<file path="src/rtl/regfile_pkg.sv">
// regfile_pkg: shared register-file widths and the write-request record.
package regfile_pkg;
    localparam int XLEN       = 64;
    localparam int REG_ADDR_W = 5;
    localparam int NUM_REGS   = 32;

    typedef struct packed {
        logic [REG_ADDR_W-1:0] rd;
        logic [XLEN-1:0]       data;
    } wb_req_t;
endpackage

</file>
<file path="src/rtl/regfile_wb_arbiter_if.sv">
// regfile_wb_arbiter_if: WB stage, multi-cycle unit and register-file write port signals.
interface regfile_wb_arbiter_if;
    import regfile_pkg::*;
    logic                  wb_valid;
    logic [REG_ADDR_W-1:0] wb_rd;
    logic [XLEN-1:0]       wb_data;
    logic                  mc_valid;
    logic [REG_ADDR_W-1:0] mc_rd;
    logic [XLEN-1:0]       mc_data;
    logic                  mc_ready;
    logic                  RegWrite;
    logic [REG_ADDR_W-1:0] rd;
    logic [XLEN-1:0]       Write_Data;
    logic [NUM_REGS-1:0]   pend_mask;
    logic                  stall_req;

    modport master (
        output wb_valid, wb_rd, wb_data, mc_valid, mc_rd, mc_data,
        input  mc_ready, RegWrite, rd, Write_Data, pend_mask, stall_req
    );
    modport slave (
        input  wb_valid, wb_rd, wb_data, mc_valid, mc_rd, mc_data,
        output mc_ready, RegWrite, rd, Write_Data, pend_mask, stall_req
    );
endinterface

</file>
<file path="src/rtl/wb_skid_fifo.sv">
// wb_skid_fifo: circular buffer for multi-cycle results; storage is not reset,
// only pointers and count are, and per-entry liveness is exported for mask decode.
module wb_skid_fifo
    import regfile_pkg::*;
#(
    parameter  int DEPTH = 2,
    localparam int PW    = $clog2(DEPTH),
    localparam int CW    = $clog2(DEPTH + 1)
) (
    input  logic             clock,
    input  logic             reset,
    input  logic             push,
    input  wb_req_t          din,
    input  logic             pop,
    output wb_req_t          dout,
    output logic             full,
    output logic             empty,
    output logic [CW-1:0]    count,
    output wb_req_t          entries [DEPTH],
    output logic [DEPTH-1:0] live
);
    logic [PW-1:0] rd_ptr, wr_ptr;
    wb_req_t       mem [DEPTH];

    always_ff @(posedge clock or negedge reset) begin
        if (!reset) begin
            rd_ptr <= '0;
            wr_ptr <= '0;
            count  <= '0;
        end else begin
            if (push) wr_ptr <= wr_ptr + 1'b1;
            if (pop) rd_ptr <= rd_ptr + 1'b1;
            count <= count + CW'(push) - CW'(pop);
        end
    end

    always_ff @(posedge clock) begin
        if (push) mem[wr_ptr] <= din;
    end

    assign dout    = mem[rd_ptr];
    assign entries = mem;
    assign full    = count == CW'(DEPTH);
    assign empty   = count == '0;

    // An entry is live when its distance from the head is below the occupancy.
    for (genvar i = 0; i < DEPTH; i++) begin : g_live
        logic [PW-1:0] off;
        assign off     = PW'(i) - rd_ptr;
        assign live[i] = CW'(off) < count;
    end
endmodule

</file>
<file path="src/rtl/regfile_wb_arbiter.sv">
// regfile_wb_arbiter: shares the register-file write port between pipeline WB
// (always wins) and buffered multi-cycle results; exports pending mask and stall hint.
module regfile_wb_arbiter
    import regfile_pkg::*;
#(
    parameter int DEPTH    = 2,
    parameter int MAX_WAIT = 4
) (
    input logic                 clock,
    input logic                 reset,
    regfile_wb_arbiter_if.slave bus
);
    localparam int CW = $clog2(DEPTH + 1);
    localparam int AW = $clog2(MAX_WAIT + 1);

    logic             wb_own, push, pop, full, empty;
    logic [CW-1:0]    count;
    logic [AW-1:0]    age;
    logic [DEPTH-1:0] live;
    wb_req_t          head;
    wb_req_t          entries [DEPTH];
    logic [NUM_REGS-1:0] mask;

    assign wb_own = bus.wb_valid && bus.wb_rd != '0;
    assign pop    = !wb_own && !empty;
    // Handshakes to x0 are accepted but never stored.
    assign push   = bus.mc_valid && !full && bus.mc_rd != '0;

    wb_skid_fifo #(.DEPTH(DEPTH)) u_fifo (
        .clock   (clock),
        .reset   (reset),
        .push    (push),
        .din     ('{rd: bus.mc_rd, data: bus.mc_data}),
        .pop     (pop),
        .dout    (head),
        .full    (full),
        .empty   (empty),
        .count   (count),
        .entries (entries),
        .live    (live)
    );

    always_comb begin
        bus.mc_ready   = count != CW'(DEPTH);
        bus.RegWrite   = wb_own || !empty;
        bus.rd         = wb_own ? bus.wb_rd : empty ? '0 : head.rd;
        bus.Write_Data = wb_own ? bus.wb_data : empty ? '0 : head.data;
        bus.stall_req  = age == AW'(MAX_WAIT) && !empty;
    end

    always_comb begin
        mask = '0;
        for (int i = 0; i < DEPTH; i++)
            if (live[i]) mask[entries[i].rd] = 1'b1;
        bus.pend_mask = {mask[NUM_REGS-1:1], 1'b0};
    end

    always_ff @(posedge clock or negedge reset) begin
        if (!reset) age <= '0;
        else if (empty || pop) age <= '0;
        else if (wb_own && age != AW'(MAX_WAIT)) age <= age + 1'b1;
    end
endmodule

</file>
<file path="src/flat_wrapper.sv">
// flat-port wrapper written by rule: the top's interface ports become plain ports
module regfile_wb_arbiter_flat import regfile_pkg::*;
#(
    parameter int DEPTH    = 2,
    parameter int MAX_WAIT = 4
)
  (clock, reset, bus_wb_valid, bus_wb_rd, bus_wb_data, bus_mc_valid, bus_mc_rd, bus_mc_data, bus_mc_ready, bus_RegWrite, bus_rd, bus_Write_Data, bus_pend_mask, bus_stall_req);
  regfile_wb_arbiter_if bus_i ();
  input logic clock;
  input logic reset;
  input wire logic [$bits(bus_i.wb_valid)-1:0] bus_wb_valid;
  input wire logic [$bits(bus_i.wb_rd)-1:0] bus_wb_rd;
  input wire logic [$bits(bus_i.wb_data)-1:0] bus_wb_data;
  input wire logic [$bits(bus_i.mc_valid)-1:0] bus_mc_valid;
  input wire logic [$bits(bus_i.mc_rd)-1:0] bus_mc_rd;
  input wire logic [$bits(bus_i.mc_data)-1:0] bus_mc_data;
  output wire logic [$bits(bus_i.mc_ready)-1:0] bus_mc_ready;
  output wire logic [$bits(bus_i.RegWrite)-1:0] bus_RegWrite;
  output wire logic [$bits(bus_i.rd)-1:0] bus_rd;
  output wire logic [$bits(bus_i.Write_Data)-1:0] bus_Write_Data;
  output wire logic [$bits(bus_i.pend_mask)-1:0] bus_pend_mask;
  output wire logic [$bits(bus_i.stall_req)-1:0] bus_stall_req;
  assign bus_i.wb_valid = bus_wb_valid;
  assign bus_i.wb_rd = bus_wb_rd;
  assign bus_i.wb_data = bus_wb_data;
  assign bus_i.mc_valid = bus_mc_valid;
  assign bus_i.mc_rd = bus_mc_rd;
  assign bus_i.mc_data = bus_mc_data;
  assign bus_mc_ready = bus_i.mc_ready;
  assign bus_RegWrite = bus_i.RegWrite;
  assign bus_rd = bus_i.rd;
  assign bus_Write_Data = bus_i.Write_Data;
  assign bus_pend_mask = bus_i.pend_mask;
  assign bus_stall_req = bus_i.stall_req;
  regfile_wb_arbiter #(.DEPTH(DEPTH), .MAX_WAIT(MAX_WAIT)) u_core (.clock(clock), .reset(reset), .bus(bus_i));
endmodule
</file>
<file path="config.mk">
export PLATFORM = ihp-sg13g2
export DESIGN_NAME = regfile_wb_arbiter_flat
export DESIGN_NICKNAME = d
export VERILOG_FILES = /design/src/rtl/regfile_pkg.sv /design/src/rtl/regfile_wb_arbiter_if.sv /design/src/rtl/wb_skid_fifo.sv /design/src/rtl/regfile_wb_arbiter.sv /design/src/flat_wrapper.sv
export SDC_FILE = /design/constraint.sdc
export NUM_CORES = 1
export LEC_CHECK = 0
export ABC_CLOCK_PERIOD_IN_PS = 1750
export BUFFER_PORTS_ARGS = -buffer_cell sg13g2_buf_2
export CORE_ASPECT_RATIO = 1.25
export CORE_MARGIN = 18
export CORE_UTILIZATION = 35
export DETAILED_ROUTE_END_ITERATION = 10
export PLACE_DENSITY = 0.65
export SLEW_MARGIN = 5
export SYNTH_ARGS = -nofsm -noshare
export SYNTH_HDL_FRONTEND = slang
export SYNTH_HIERARCHICAL = 1
export SYNTH_SLANG_ARGS = --single-unit
</file>
<file path="constraint.sdc">
create_clock -name clock -period 1.75 [get_ports clock]
set_clock_uncertainty 0.1 [all_clocks]
set_input_delay 0 -clock clock [delete_from_list [all_inputs] [get_ports clock]]
set_output_delay 0 -clock clock [all_outputs]
set_load 0.02 [all_outputs]
</file>
# ---- After elaboration in Yosys (flattened, before gate mapping)
# Cells that the tools add are included.
dict set report word_totals {
  register_bits 145
  latch_bits 0
  ramBits 0
  mem_bits_ro 0
  out_inout_bits 104
  mem_count 0
}
dict set report op_classes {
  add_sub_neg 7
  multipliers 0
  div_mod_pow 0
  magnitude_cmp 9
  n_eq_ne 4
  shift 0
  mux 18
  n_bitwise 3
  reduce_logical 18
}
# op count
set ops {}
lappend ops {{$mux W69} 4}
lappend ops {{$bwmux W138} 1}
lappend ops {{$mux W64} 2}
lappend ops {{$demux W69 S1} 1}
lappend ops {{$mux W32} 2}
lappend ops {{$or A32 B32 Y32} 1}
lappend ops {{$lt A5 B6 Y1 const B} 2}
lappend ops {{$demux W1 S5} 2}
lappend ops {{$ge A5 B1 Y1 const B} 2}
lappend ops {{$mux W5} 2}
lappend ops {{$reduce_bool A5 Y1} 2}
lappend ops {{$logic_and A1 B1 Y1} 9}
lappend ops {{$mux W3} 2}
lappend ops {{$ge A2 B2 Y1 const B} 2}
lappend ops {{$lt A1 B2 Y1} 2}
lappend ops {{$not A1 Y2} 2}
lappend ops {{$add A3 B1 Y3 const B} 1}
lappend ops {{$eq A3 B3 Y1 const B} 1}
lappend ops {{$logic_not A1 Y1} 3}
lappend ops {{$ne A3 B3 Y1 const B} 1}
lappend ops {{$add A1 B1 Y1 const B} 2}
lappend ops {{$add A2 B1 Y2} 1}
lappend ops {{$eq A2 B2 Y1 const B} 1}
lappend ops {{$logic_not A2 Y1} 1}
lappend ops {{7 further kinds} 10}

# ---- Logic depth before layout (Yosys ltp)
# Gate-level depths: netlist of run 1.
dict set report logic_depth {
  depth_word 7
  ltp_mapped 10
}

# ---- Modules after synthesis
# The synthesis of run 1 kept the hierarchy.
# mod n_inst cells_per_inst area_per_inst_um2 seq_area_each_um2
set by_module_without_submodules {}
lappend by_module_without_submodules {wb_skid_fifo 1 391 11378.1 6956.4}
lappend by_module_without_submodules {regfile_wb_arbiter 1 288 3590.7 147.0}

# ---- Worst setup path before layout of run 1
# OpenSTA, ideal clock, no wires.
dict set report synth_timing {
  path_kind {reg2reg}
  startpoint {register u_core.u_fifo.count[0]}
  endpoint {register u_core.u_fifo.mem (netlist bit u_core/u_fifo/entries[80])}
  arrival_time_ns 1.100
  required_ns 1.528
  setup_slack_ns 0.428
  path_stages_with_launch 11
  path_buffers 5
  cell_sequence {dfrbpq_1 -> buf_1 -> nor2b_1 -> nand2b_1 -> a21oi_1 -> buf_8 -> nor2b_2 -> buf_8 -> buf_16 -> buf_16 -> mux2_1}
}
dict set report synth_between {
  elab_chain_len 4
}
# item line_no
set synth_lines {}
lappend synth_lines {{start, declared} wb_skid_fifo.sv:18} ;# output logic [CW-1:0] count,
lappend synth_lines {{start signal, assigned} wb_skid_fifo.sv:33} ;# count <= count + CW'(push) - CW'(pop);
lappend synth_lines {{$eq A2 B2 Y1} wb_skid_fifo.sv:43} ;# assign full = count == CW'(DEPTH);
lappend synth_lines {{net u_core.full} regfile_wb_arbiter.sv:16} ;# logic wb_own, push, pop, full, empty;
lappend synth_lines {{$logic_not A1 Y1} regfile_wb_arbiter.sv:27} ;# assign push = bus.mc_valid && !full && bus.mc_rd != '0;
lappend synth_lines {{$logic_and A1 B1 Y1 (2 in series)} regfile_wb_arbiter.sv:27}
lappend synth_lines {{net u_core.push} regfile_wb_arbiter.sv:16}
lappend synth_lines {{end signal, assigned by index} wb_skid_fifo.sv:38} ;# if (push) mem[wr_ptr] <= din;
lappend synth_lines {{end, declared} wb_skid_fifo.sv:23} ;# wb_req_t mem [DEPTH];
# The timed path passes the listed nets, and every way through them passes these cells.
# A chain may end at the register's enable or synchronous reset.

# ---- Worst setup path after layout of run 1
dict set report layout_timing {
  startpoint {register u_core.u_fifo.count[0]}
  endpoint {output port bus_pend_mask[18]}
}
dict set report layout_between {
  elab_chain_len 4
  elab_cells_between_ends 5
  cone_classes {2 x order compare; 2 x mux; 1 x bitwise}
}
# item line_no
set layout_lines {}
lappend layout_lines {{$lt A1 B2 Y1 *} wb_skid_fifo.sv:50} ;# assign live[i] = CW'(off) < count;
lappend layout_lines {{net u_core.live[0]} regfile_wb_arbiter.sv:19} ;# logic [DEPTH-1:0] live;
lappend layout_lines {{$mux W32 *} regfile_wb_arbiter.sv:54} ;# if (live[i]) mask[entries[i].rd] = 1'b1;
lappend layout_lines {{$or A32 B32 Y32 (no source line)} n/a}
lappend layout_lines {{$mux W32 *} regfile_wb_arbiter.sv:54}
lappend layout_lines {{end, declared} flat_wrapper.sv:21} ;# output wire logic [$bits(bus_i.pend_mask)-1:0] bus_pend_mask;
# The timed path passes the listed nets; every way through them passes the cells marked *.

==> impl_results.html, run 1 <==
<table>
<tr><th>Metric</th><th>Value</th></tr>
<tr><th colspan="2">Yosys</th></tr>
<tr><td>Count of distinct cell types in the synthesized netlist</td><td>32</td></tr>
<tr><td>Top cell type by total area after synthesis</td><td>dfrbpq_1</td></tr>
<tr><td>Yosys warnings</td><td>5</td></tr>
<tr><td>Top-area cell type share of the netlist area</td><td>0.4745</td></tr>
<tr><td>Post-synthesis instance total</td><td>679</td></tr>
<tr><td>Count of state elements after synthesis</td><td>~150</td></tr>
<tr><td>Mean post-synth cell area</td><td>22.05 µm²</td></tr>
<tr><td>Commonest register cell after synthesis</td><td>dfrbpq_1</td></tr>
<tr><td>Mapped cell area</td><td>14970 µm²</td></tr>
<tr><td>Proportion of synthesized chip area in sequential cells</td><td>0.4745</td></tr>
<tr><td>Top post-synthesis cells by area</td><td>dfrbpq_1 47%, mux2_1 27%, mux2_2 6.5%</td></tr>
<tr><th colspan="2">Die</th></tr>
<tr><td>Well-tap cell count</td><td>0</td></tr>
<tr><td>Top Ports</td><td>246</td></tr>
<tr><td>Total core area</td><td>41800 µm²</td></tr>
<tr><td>Die area</td><td>59050 µm²</td></tr>
<tr><td>Die X-Extent</td><td>between 200 and 250 µm</td></tr>
<tr><td>Starting density of the core</td><td>0.3581</td></tr>
<tr><td>Placement Rows</td><td>60</td></tr>
<tr><td>Vert. Die Dim</td><td>267.2 µm</td></tr>
<tr><th colspan="2">GRT</th></tr>
<tr><td>Pin count of the biggest net entering global routing</td><td>17</td></tr>
<tr><td>Number of global-route vias before repair</td><td>7069</td></tr>
<tr><td>Antenna violations before repair</td><td>0</td></tr>
<tr><td>Wire length of the first global-routing pass</td><td>approximately 49000 µm</td></tr>
<tr><td>Congestion Overflow GR</td><td>0</td></tr>
<tr><td>GRT Overall Usage</td><td>0.07187</td></tr>
<tr><th colspan="2">Cells and area</th></tr>
<tr><td>Area added between synthesis and finish</td><td>39.41%</td></tr>
<tr><td>Number of nets in the finished design</td><td>1351</td></tr>
<tr><td>Filler Cell Count</td><td>between 2k and 2.5k</td></tr>
<tr><td>Antenna cells</td><td>0</td></tr>
<tr><td>Cell area after layout</td><td>20870 µm²</td></tr>
<tr><td>Share of final-layout standard cells stronger than drive strength 1</td><td>0.3069</td></tr>
<tr><td>Area used by sequential logic in the layout</td><td>7103 µm²</td></tr>
<tr><td>Area occupied by multi-input gates</td><td>between 7000 and 8000 µm²</td></tr>
<tr><th colspan="2">Clocking</th></tr>
<tr><td>Clock Tree Root</td><td>buf_8</td></tr>
<tr><td>Number of sinks driven by the clock tree</td><td>145</td></tr>
<tr><td>Number of buffers on the longest clock path</td><td>3</td></tr>
<tr><td>CTS tree</td><td>built</td></tr>
<tr><td>Latest clock arrival within the worst-skew pair</td><td>370 ps</td></tr>
<tr><td>Number of buffers created by CTS</td><td>49</td></tr>
<tr><td>H-Tree Depth</td><td>5</td></tr>
<tr><td>Clk slew on worst S/H paths</td><td>30 ps</td></tr>
<tr><th colspan="2">Timing</th></tr>
<tr><td>Highest attainable clock frequency</td><td>620.5 MHz</td></tr>
<tr><td>Pins over their fanout limit</td><td>1</td></tr>
<tr><td>Remaining max-slew budget at the tightest pin</td><td>0.8863</td></tr>
<tr><td>Portion of the clock cycle consumed by the worst path in the final layout</td><td>0.9209</td></tr>
<tr><td>RSZ-0062 raised after global routing</td><td>false</td></tr>
<tr><td>Number of failing setup endpoints in the final timing report</td><td>0</td></tr>
<tr><td>Count of final hold-check violations</td><td>0</td></tr>
<tr><td>Post-layout min period</td><td>about 1600 ps</td></tr>
<tr><td>Worst Max-Slew Pin Slew</td><td>285.0 ps</td></tr>
<tr><td>Sum Neg Setup Slack</td><td>0 ps</td></tr>
<tr><td>Max-slew violation total from the final report</td><td>0</td></tr>
<tr><th colspan="2">Route</th></tr>
<tr><td>Routed wire length</td><td>32400 µm</td></tr>
<tr><td>DR DRC count</td><td>0</td></tr>
<tr><td>Number of vias per cell after detailed routing</td><td>5.154</td></tr>
<tr><td>Number of routed nets with antenna violations</td><td>0</td></tr>
<tr><td>Avg WL per Cell</td><td>26.51 µm</td></tr>
<tr><td>Via count of the routed design</td><td>around 6.3k</td></tr>
<tr><td>DR iter-0 viols</td><td>224</td></tr>
<tr><td>Number of detailed-route iterations in the first pass</td><td>4</td></tr>
<tr><th colspan="2">Critical path</th></tr>
<tr><td>Category of the critical setup timing path</td><td>reg -&gt; out</td></tr>
<tr><td>Worst Setup Start Kind</td><td>flip-flop</td></tr>
<tr><td>Worst Path Arrival</td><td>1510 ps</td></tr>
<tr><td>R2R setup slack</td><td>~220 ps</td></tr>
<tr><td>Highest net fanout along the worst path</td><td>8</td></tr>
<tr><td>R2R Path Start</td><td>u_core/u_fifo/count[0]$_DFF_PN0_</td></tr>
<tr><td>Endpoint of the worst-slack reg-to-reg timing path</td><td>u_core/u_fifo/entries[101]$_DFFE_PP_</td></tr>
<tr><td>Depth of the worst register-to-register path</td><td>7</td></tr>
<tr><td>Data required, critical path</td><td>1650 ps</td></tr>
<tr><td>Type of element capturing the critical path</td><td>output pin</td></tr>
<tr><th colspan="2">Power</th></tr>
<tr><td>Power density over the cells</td><td>867.4 nW/µm²</td></tr>
<tr><td>Worst voltage drop across the vdd grid</td><td>9.515 mV</td></tr>
<tr><td>Cell leakage power</td><td>1480 nW</td></tr>
<tr><td>Total power of the final layout</td><td>0.01810 W</td></tr>
<tr><th colspan="2">Placement</th></tr>
<tr><td>Weighted congestion at the end of routability-driven global placement</td><td>0.5450</td></tr>
<tr><td>Standard cell area after detailed placement</td><td>18050 µm²</td></tr>
<tr><td>Detailed placer's ending HPWL</td><td>25960 µm</td></tr>
<tr><td>Number of buffers added on ports</td><td>244</td></tr>
<tr><th colspan="2">Hold path</th></tr>
<tr><td>Worst hold path startpoint</td><td>bus_wb_rd[4]</td></tr>
<tr><td>Cell depth of the worst hold path</td><td>5</td></tr>
<tr><td>Type of the worst min-delay path</td><td>in -&gt; reg</td></tr>
<tr><td>Hold Crit Endpoint</td><td>u_core/u_fifo/rd_ptr$_DFFE_PN0P_</td></tr>
<tr><th colspan="2">Run</th></tr>
<tr><td>Reported max-cap violation count</td><td>0</td></tr>
<tr><th colspan="2">Status</th></tr>
<tr><td>Outcome</td><td>complete, but fails checks</td></tr>
<tr><td>Violated checks</td><td>fanout limit</td></tr>
</table>
layout make-up:
type | instances | area share
Sequential cell | 145 | 0.3404
Multi-Input combinational cell | 475 | 0.3369
Timing Repair Buffer | 392 | 0.1965
Clock buffer | 49 | 0.07208
Tie cell | 139 | 0.04834
Clock inverter | 15 | 0.003913
Inverter | 7 | 0.001826
critical path, stage by stage, from the launching register on:
cell	delay, ps
dfrbpq_1	250
a21o_1	210
nor2b_1	300
nand4_1	180
o21ai_1	70
buf_2	130
Yosys cell counts, drive strengths merged, types with 3 or more instances:
| cell type | n |
|---|---|
| nor3 | 10 |
| a21oi | 3 |
| or2 | 12 |
| buf | 50 |
| and2 | 4 |
| o21ai | 24 |
| nand2b | 10 |
| nor2 | 5 |
| xnor2 | 5 |
| nand2 | 7 |
| dfrbpq | 145 |
| or4 | 4 |
| nand3 | 6 |
| mux2 | 271 |
| nor4 | 5 |
| nor2b | 76 |
| a21o | 15 |
| nand3b | 12 |
| inv | 7 |
cell usage in the layout (no fill, tap or decap), types with 12 or more instances in the layout:
master	instances
a21o_1	15
buf_1	49
buf_16	16
buf_2	262
buf_8	40
dfrbpq_1	145
dlygate4sd3_1	71
inv_1	22
mux2_1	222
mux2_2	49
nand3b_1	12
nor2b_1	75
o21ai_1	24
or2_1	12
tiehi	138
state kept, by name (all words and copies together), names as in the netlist:
| name | cells |
|---|---|
| u_core/age | 3 |
| u_core/u_fifo/entries | 138 |
| u_core/u_fifo/rd_ptr | 1 |
| u_core/u_fifo/wr_ptr | 1 |
| u_core/u_fifo/count | 2 |
how the worst max path moves through the flow:
| stage | slack (ps) | from | end |
|---|---|---|---|
| finish | 140 | u_core/u_fifo/count[0]$_DFF_PN0_ | bus_pend_mask[18] |
| global route | 10 | u_core/u_fifo/count[0]$_DFF_PN0_ | bus_pend_mask[16] |
| CTS | 10 | u_core/u_fifo/rd_ptr$_DFFE_PN0P_ | bus_Write_Data[52] |
| detailed placement | 110 | u_core/u_fifo/count[1]$_DFF_PN0_ | u_core/u_fifo/entries[101]$_DFFE_PP_ |
| global placement | 150 | u_core/u_fifo/count[0]$_DFF_PN0_ | u_core/u_fifo/entries[102]$_DFFE_PP_ |
| floorplan | 430 | u_core/u_fifo/count[0]$_DFF_PN0_ | u_core/u_fifo/entries[80]$_DFFE_PP_ |
routing by layer:
metal	global-route usage	up-vias	wire length, µm
Metal5	0	-	0
Metal2	0.1730	2789	17180
Metal4	0	0	435
Metal1	-	3457	-
Metal3	0.1192	52	14780
power breakdown:
part           total (W)  switching (W)  internal [W]
combinational    0.00680        0.00283       0.00397
clock            0.00389        0.00116       0.00273
sequential       0.00741       0.000631       0.00678
logic make-up after synthesis:
logic type                after synthesis  share of synthesized area
DFF                                   145                     0.4745
other                                   2                  0.0009697
buffers and inverters                  57                    0.05576
muxes                                 271                     0.3344
xor gates and xnor gates                7                   0.006788
and+or+nand+nor                       154                    0.09770
AOI/OAI and AO/OA                      43                    0.02982
through the flow:
stage / utilization / std cells / hold slack [ps] / worst slack [ps]
final: 0.4992 / 1222 / 49.30 / 138.5
after global routing: 0.4992 / 1222 / 59.46 / 14.69
after CTS: 0.4977 / 1219 / 8.392 / 9.603
after detailed placement: 0.4318 / 1084 / 100.1 / 112.8
after global placement: 0.4318 / 1084 / 97.43 / 147.7
after floorplan: - / 816 / -2.992 / 428.1
timing repair:
action / CTS / global route
pin swaps: 0 / 3
hold buffers: 71 / 0
endpoints found under the hold margin: 148 / 0
setup buffers: 0 / 3
resized for setup: 5 / 5
cloned: 0 / 0
endpoints found under the setup margin: 24 / 53
(Power assumes the default switching activity.)
==> run 2, diff against run 1 <==
==> constraint.sdc (replaced) <==
create_clock -name clock -period 1.75 [get_ports clock]
set_clock_uncertainty 0.1 [all_clocks]
set_input_delay 0.0875 -clock clock [delete_from_list [all_inputs] [get_ports clock]]
set_output_delay 0.0875 -clock clock [all_outputs]
set_load 0.02 [all_outputs]
==> run 2 against run 1 <==
Against the previous run:
- the flow still finishes with violations (fanout limit)
- sequential share of layout area down 0.24 points
- critical path depth up 2
- clock power up 1%
- register-to-register slack better by 70 ps
- largest power group unchanged
- sequential power about the same
- largest cell class unchanged
- global-route usage about the same
==> impl_results.html, run 2 (synthesis gave the netlist of run 1 again) <==
<table>
<tr><th>Metric</th><th>Value</th></tr>
<tr><th colspan="2">Timing</th></tr>
<tr><td>Pins over their fanout limit</td><td>1 (unchanged)</td></tr>
<tr><td>Number of failing setup endpoints in the final timing report</td><td>0 (unchanged)</td></tr>
<tr><td>RSZ-0062 raised after global routing</td><td>false (unchanged)</td></tr>
<tr><td>Post-layout min period</td><td>1560 ps (was 1612 ps)</td></tr>
<tr><td>Count of final hold-check violations</td><td>0 (unchanged)</td></tr>
<tr><td>Remaining max-slew budget at the tightest pin</td><td>0.8797 (was 0.8863)</td></tr>
<tr><td>Highest attainable clock frequency</td><td>641.1 MHz (was 620.5 MHz)</td></tr>
<tr><td>Sum Neg Setup Slack</td><td>0 ps (unchanged)</td></tr>
<tr><td>Portion of the clock cycle consumed by the worst path in the final layout</td><td>0.8914 (was 0.9209)</td></tr>
<tr><td>Worst Max-Slew Pin Slew</td><td>301.6 ps (was 285.0 ps)</td></tr>
<tr><td>Worst-case hold slack</td><td>158.1 ps (was 49.30 ps)</td></tr>
<tr><td>Max-slew violation total from the final report</td><td>0 (unchanged)</td></tr>
<tr><th colspan="2">GRT</th></tr>
<tr><td>Congestion Overflow GR</td><td>0 (unchanged)</td></tr>
<tr><td>Wire length of the first global-routing pass</td><td>48800 µm (was 49090 µm)</td></tr>
<tr><td>Number of global-route vias before repair</td><td>7038 (was 7069)</td></tr>
<tr><td>GRT Overall Usage</td><td>0.07213 (was 0.07187)</td></tr>
<tr><td>Pin count of the biggest net entering global routing</td><td>17 (unchanged)</td></tr>
<tr><td>Antenna violations before repair</td><td>0 (unchanged)</td></tr>
<tr><th colspan="2">Critical path</th></tr>
<tr><td>Longest individual stage delay on the worst path</td><td>220 ps (was 300 ps)</td></tr>
<tr><td>Slowest-stage cell, CP</td><td>dfrbpq_1 (was nor2b_1)</td></tr>
<tr><td>Worst Path Arrival</td><td>1370 ps (was 1510 ps)</td></tr>
<tr><td>Highest net fanout along the worst path</td><td>8 (unchanged)</td></tr>
<tr><td>Ordered list of cells on the worst path</td><td>nor2_2 &gt; buf_8 &gt; buf_4 &gt; buf_2 &gt; nor2b_1 &gt; mux2_2 &gt; buf_2 (was a21o_1 &gt; nor2b_1 &gt; nand4_1 &gt; o21ai_1 &gt; buf_2)</td></tr>
<tr><td>Critical Path Most Common Cell</td><td>buf_2</td></tr>
<tr><td>Data required, critical path</td><td>1560 ps (was 1650 ps)</td></tr>
<tr><td>Category of the critical setup timing path</td><td>reg -&gt; out (unchanged)</td></tr>
<tr><td>Worst Setup Start Kind</td><td>flip-flop (unchanged)</td></tr>
<tr><td>Type of element capturing the critical path</td><td>output pin (unchanged)</td></tr>
<tr><th colspan="2">Clocking</th></tr>
<tr><td>Clk slew on worst S/H paths</td><td>30 ps (about the same)</td></tr>
<tr><td>CTS tree</td><td>built (unchanged)</td></tr>
<tr><td>Number of buffers created by CTS</td><td>49 (unchanged)</td></tr>
<tr><td>Number of sinks driven by the clock tree</td><td>145 (unchanged)</td></tr>
<tr><td>H-Tree Depth</td><td>5 (unchanged)</td></tr>
<tr><td>Latest clock arrival within the worst-skew pair</td><td>380 ps (was 370 ps)</td></tr>
<tr><td>Number of buffers on the longest clock path</td><td>3 (unchanged)</td></tr>
<tr><td>Clock Tree Root</td><td>buf_8 (unchanged)</td></tr>
<tr><th colspan="2">Power</th></tr>
<tr><td>Worst voltage drop across the vdd grid</td><td>8.164 mV (was 9.515 mV)</td></tr>
<tr><td>Total power of the final layout</td><td>0.01824 W (was 0.01810 W)</td></tr>
<tr><td>Cell leakage power</td><td>1470 nW (was 1480 nW)</td></tr>
<tr><td>Power density over the cells</td><td>867.6 nW/µm² (was 867.4 nW/µm²)</td></tr>
<tr><th colspan="2">Placement</th></tr>
<tr><td>Weighted congestion at the end of routability-driven global placement</td><td>0.5517 (was 0.5450)</td></tr>
<tr><td>Number of buffers added on ports</td><td>244 (unchanged)</td></tr>
<tr><td>Detailed placer's ending HPWL</td><td>25590 µm (was 25960 µm)</td></tr>
<tr><th colspan="2">Cells and area</th></tr>
<tr><td>Area added between synthesis and finish</td><td>40.47% (was 39.41%)</td></tr>
<tr><td>Leading cell types in the layout, fill and taps excluded</td><td>270 x buf_2, 222 x mux2_1, 143 x dfrbpq_1, 138 x tiehi, 73 x nor2b_1 (was 262 x buf_2, 222 x mux2_1, 145 x dfrbpq_1, 138 x tiehi, 75 x nor2b_1)</td></tr>
<tr><td>Antenna cells</td><td>0 (unchanged)</td></tr>
<tr><td>Max reg flops</td><td>138 (unchanged)</td></tr>
<tr><td>Most common cell after layout, fill and taps aside</td><td>buf_2 (unchanged)</td></tr>
<tr><td>Number of nets in the finished design</td><td>1365 (was 1351)</td></tr>
<tr><td>Share of final-layout standard cells stronger than drive strength 1</td><td>0.3188 (was 0.3069)</td></tr>
<tr><th colspan="2">Route</th></tr>
<tr><td>Number of vias per cell after detailed routing</td><td>5.155 (was 5.154)</td></tr>
<tr><td>DR DRC count</td><td>0 (unchanged)</td></tr>
<tr><td>Routed wire length</td><td>32350 µm (was 32400 µm)</td></tr>
<tr><td>Number of detailed-route iterations in the first pass</td><td>4 (unchanged)</td></tr>
<tr><td>Via count of the routed design</td><td>6372 (was 6298)</td></tr>
<tr><td>DR iter-0 viols</td><td>232 (was 224)</td></tr>
<tr><td>Avg WL per Cell</td><td>26.17 µm (was 26.51 µm)</td></tr>
<tr><td>Number of routed nets with antenna violations</td><td>0 (unchanged)</td></tr>
<tr><th colspan="2">Die</th></tr>
<tr><td>Well-tap cell count</td><td>0 (unchanged)</td></tr>
<tr><td>Die area</td><td>59050 µm² (unchanged)</td></tr>
<tr><td>Placement Rows</td><td>60 (unchanged)</td></tr>
<tr><td>Die X-Extent</td><td>221.0 µm (unchanged)</td></tr>
<tr><td>Starting density of the core</td><td>0.3581 (unchanged)</td></tr>
<tr><td>Total core area</td><td>41800 µm² (unchanged)</td></tr>
<tr><td>Top Ports</td><td>246 (unchanged)</td></tr>
<tr><td>Vert. Die Dim</td><td>267.2 µm (unchanged)</td></tr>
<tr><th colspan="2">Status</th></tr>
<tr><td>Outcome</td><td>complete, but fails checks (unchanged)</td></tr>
<tr><td>Violated checks</td><td>fanout limit (unchanged)</td></tr>
<tr><th colspan="2">Hold path</th></tr>
<tr><td>Type of the worst min-delay path</td><td>in -&gt; reg (unchanged)</td></tr>
<tr><th colspan="2">Run</th></tr>
<tr><td>Reported max-cap violation count</td><td>0 (unchanged)</td></tr>
</table>
[run 2: cell types whose count changed in the layout (fill, tap and decap cells not counted)]
cell	delta
a21o_2	+2
buf_8	-1
dfrbpq_2	+2
dfrbpq_1	-2
nor2b_2	+2
buf_2	+8
buf_4	+7
a21oi_1	+1
nor2b_1	-2
a21o_1	-2
a21oi_2	-1
[run 2: routing by layer]
layer	up-vias	track usage	wire [µm]	part of all wire
Metal5	-	0	0	0
Metal4	0	0	438	0.014
Metal3	70	0.1206	14920	0.46
Metal2	2823	0.1724	16990	0.53
Metal1	3479	-	-	-
[run 2: power breakdown]
group	total (W)	internal (W)	switching, W
clock	0.00393	0.00274	0.00120
sequential	0.00742	0.00678	0.000634
combinational	0.00689	0.00406	0.00283
total	0.0182	0.0136	0.00466
[run 2: layout make-up]
cell class | count | area (µm²)
repair buffers | 406 | 4251
fillers | 2344 | 20780
flip-flops and latches | 145 | 7107
tie cells | 139 | 1009
clock inverters | 15 | 81.65
inverters | 7 | 38.10
clock buffers | 49 | 1504
multi-input cells | 475 | 7036
[run 2: worst max-delay path: cells and delay by family, from the launching register on]
family	cells	cell delay [ps]
mux	1	130
simple gates	2	190
flops	1	220
buf+inv	4	440
[run 2: metrics by stage]
| stage | util | cells | area [µm²] | worst slack (ps) |
|---|---|---|---|---|
| finish | 0.5030 | 1236 | 21030 | 190.1 |
| global route | 0.5030 | 1236 | 21030 | 6.103 |
| CTS | 0.4998 | 1234 | 20890 | 17.98 |
| detailed placement | 0.4329 | 1094 | 18100 | 284.3 |
| global placement | 0.4329 | 1094 | 18100 | 286.0 |
| floorplan | - | 816 | 15960 | 428.1 |
[run 2: path summary, 6_finish.rpt]
| path | depth (start not counted) | end | start | slack, ps |
|---|---|---|---|---|
| setup / recovery | 7 | bus_Write_Data[38] | u_core/u_fifo/count[1]$_DFF_PN0_ | 190 |
| hold / removal | 5 | u_core/u_fifo/rd_ptr$_DFFE_PN0P_ | bus_wb_rd[4] | 160 |
| setup reg to reg | 7 | u_core/u_fifo/entries[107]$_DFFE_PP_ | u_core/u_fifo/count[1]$_DFF_PN0_ | 290 |
| hold reg to reg | 1 | u_core/u_fifo/wr_ptr$_DFFE_PN0P_ | u_core/u_fifo/wr_ptr$_DFFE_PN0P_ | 200 |
| max in group asynchronous | 2 | u_core/age[2]$_DFFE_PN0P_ | reset | 1290 |
| min in group asynchronous | 2 | u_core/age[0]$_DFFE_PN0P_ | reset | 230 |
[run 2: timing repair]
action                                  4_1_cts  5_1_grt
hold buffers                                 71        0
endpoints found under the hold margin       147        0
pin swaps                                     1        1
cloned                                        0        0
endpoints found under the setup margin       49       99
resized for setup                             4       31
setup buffers                                 5        3
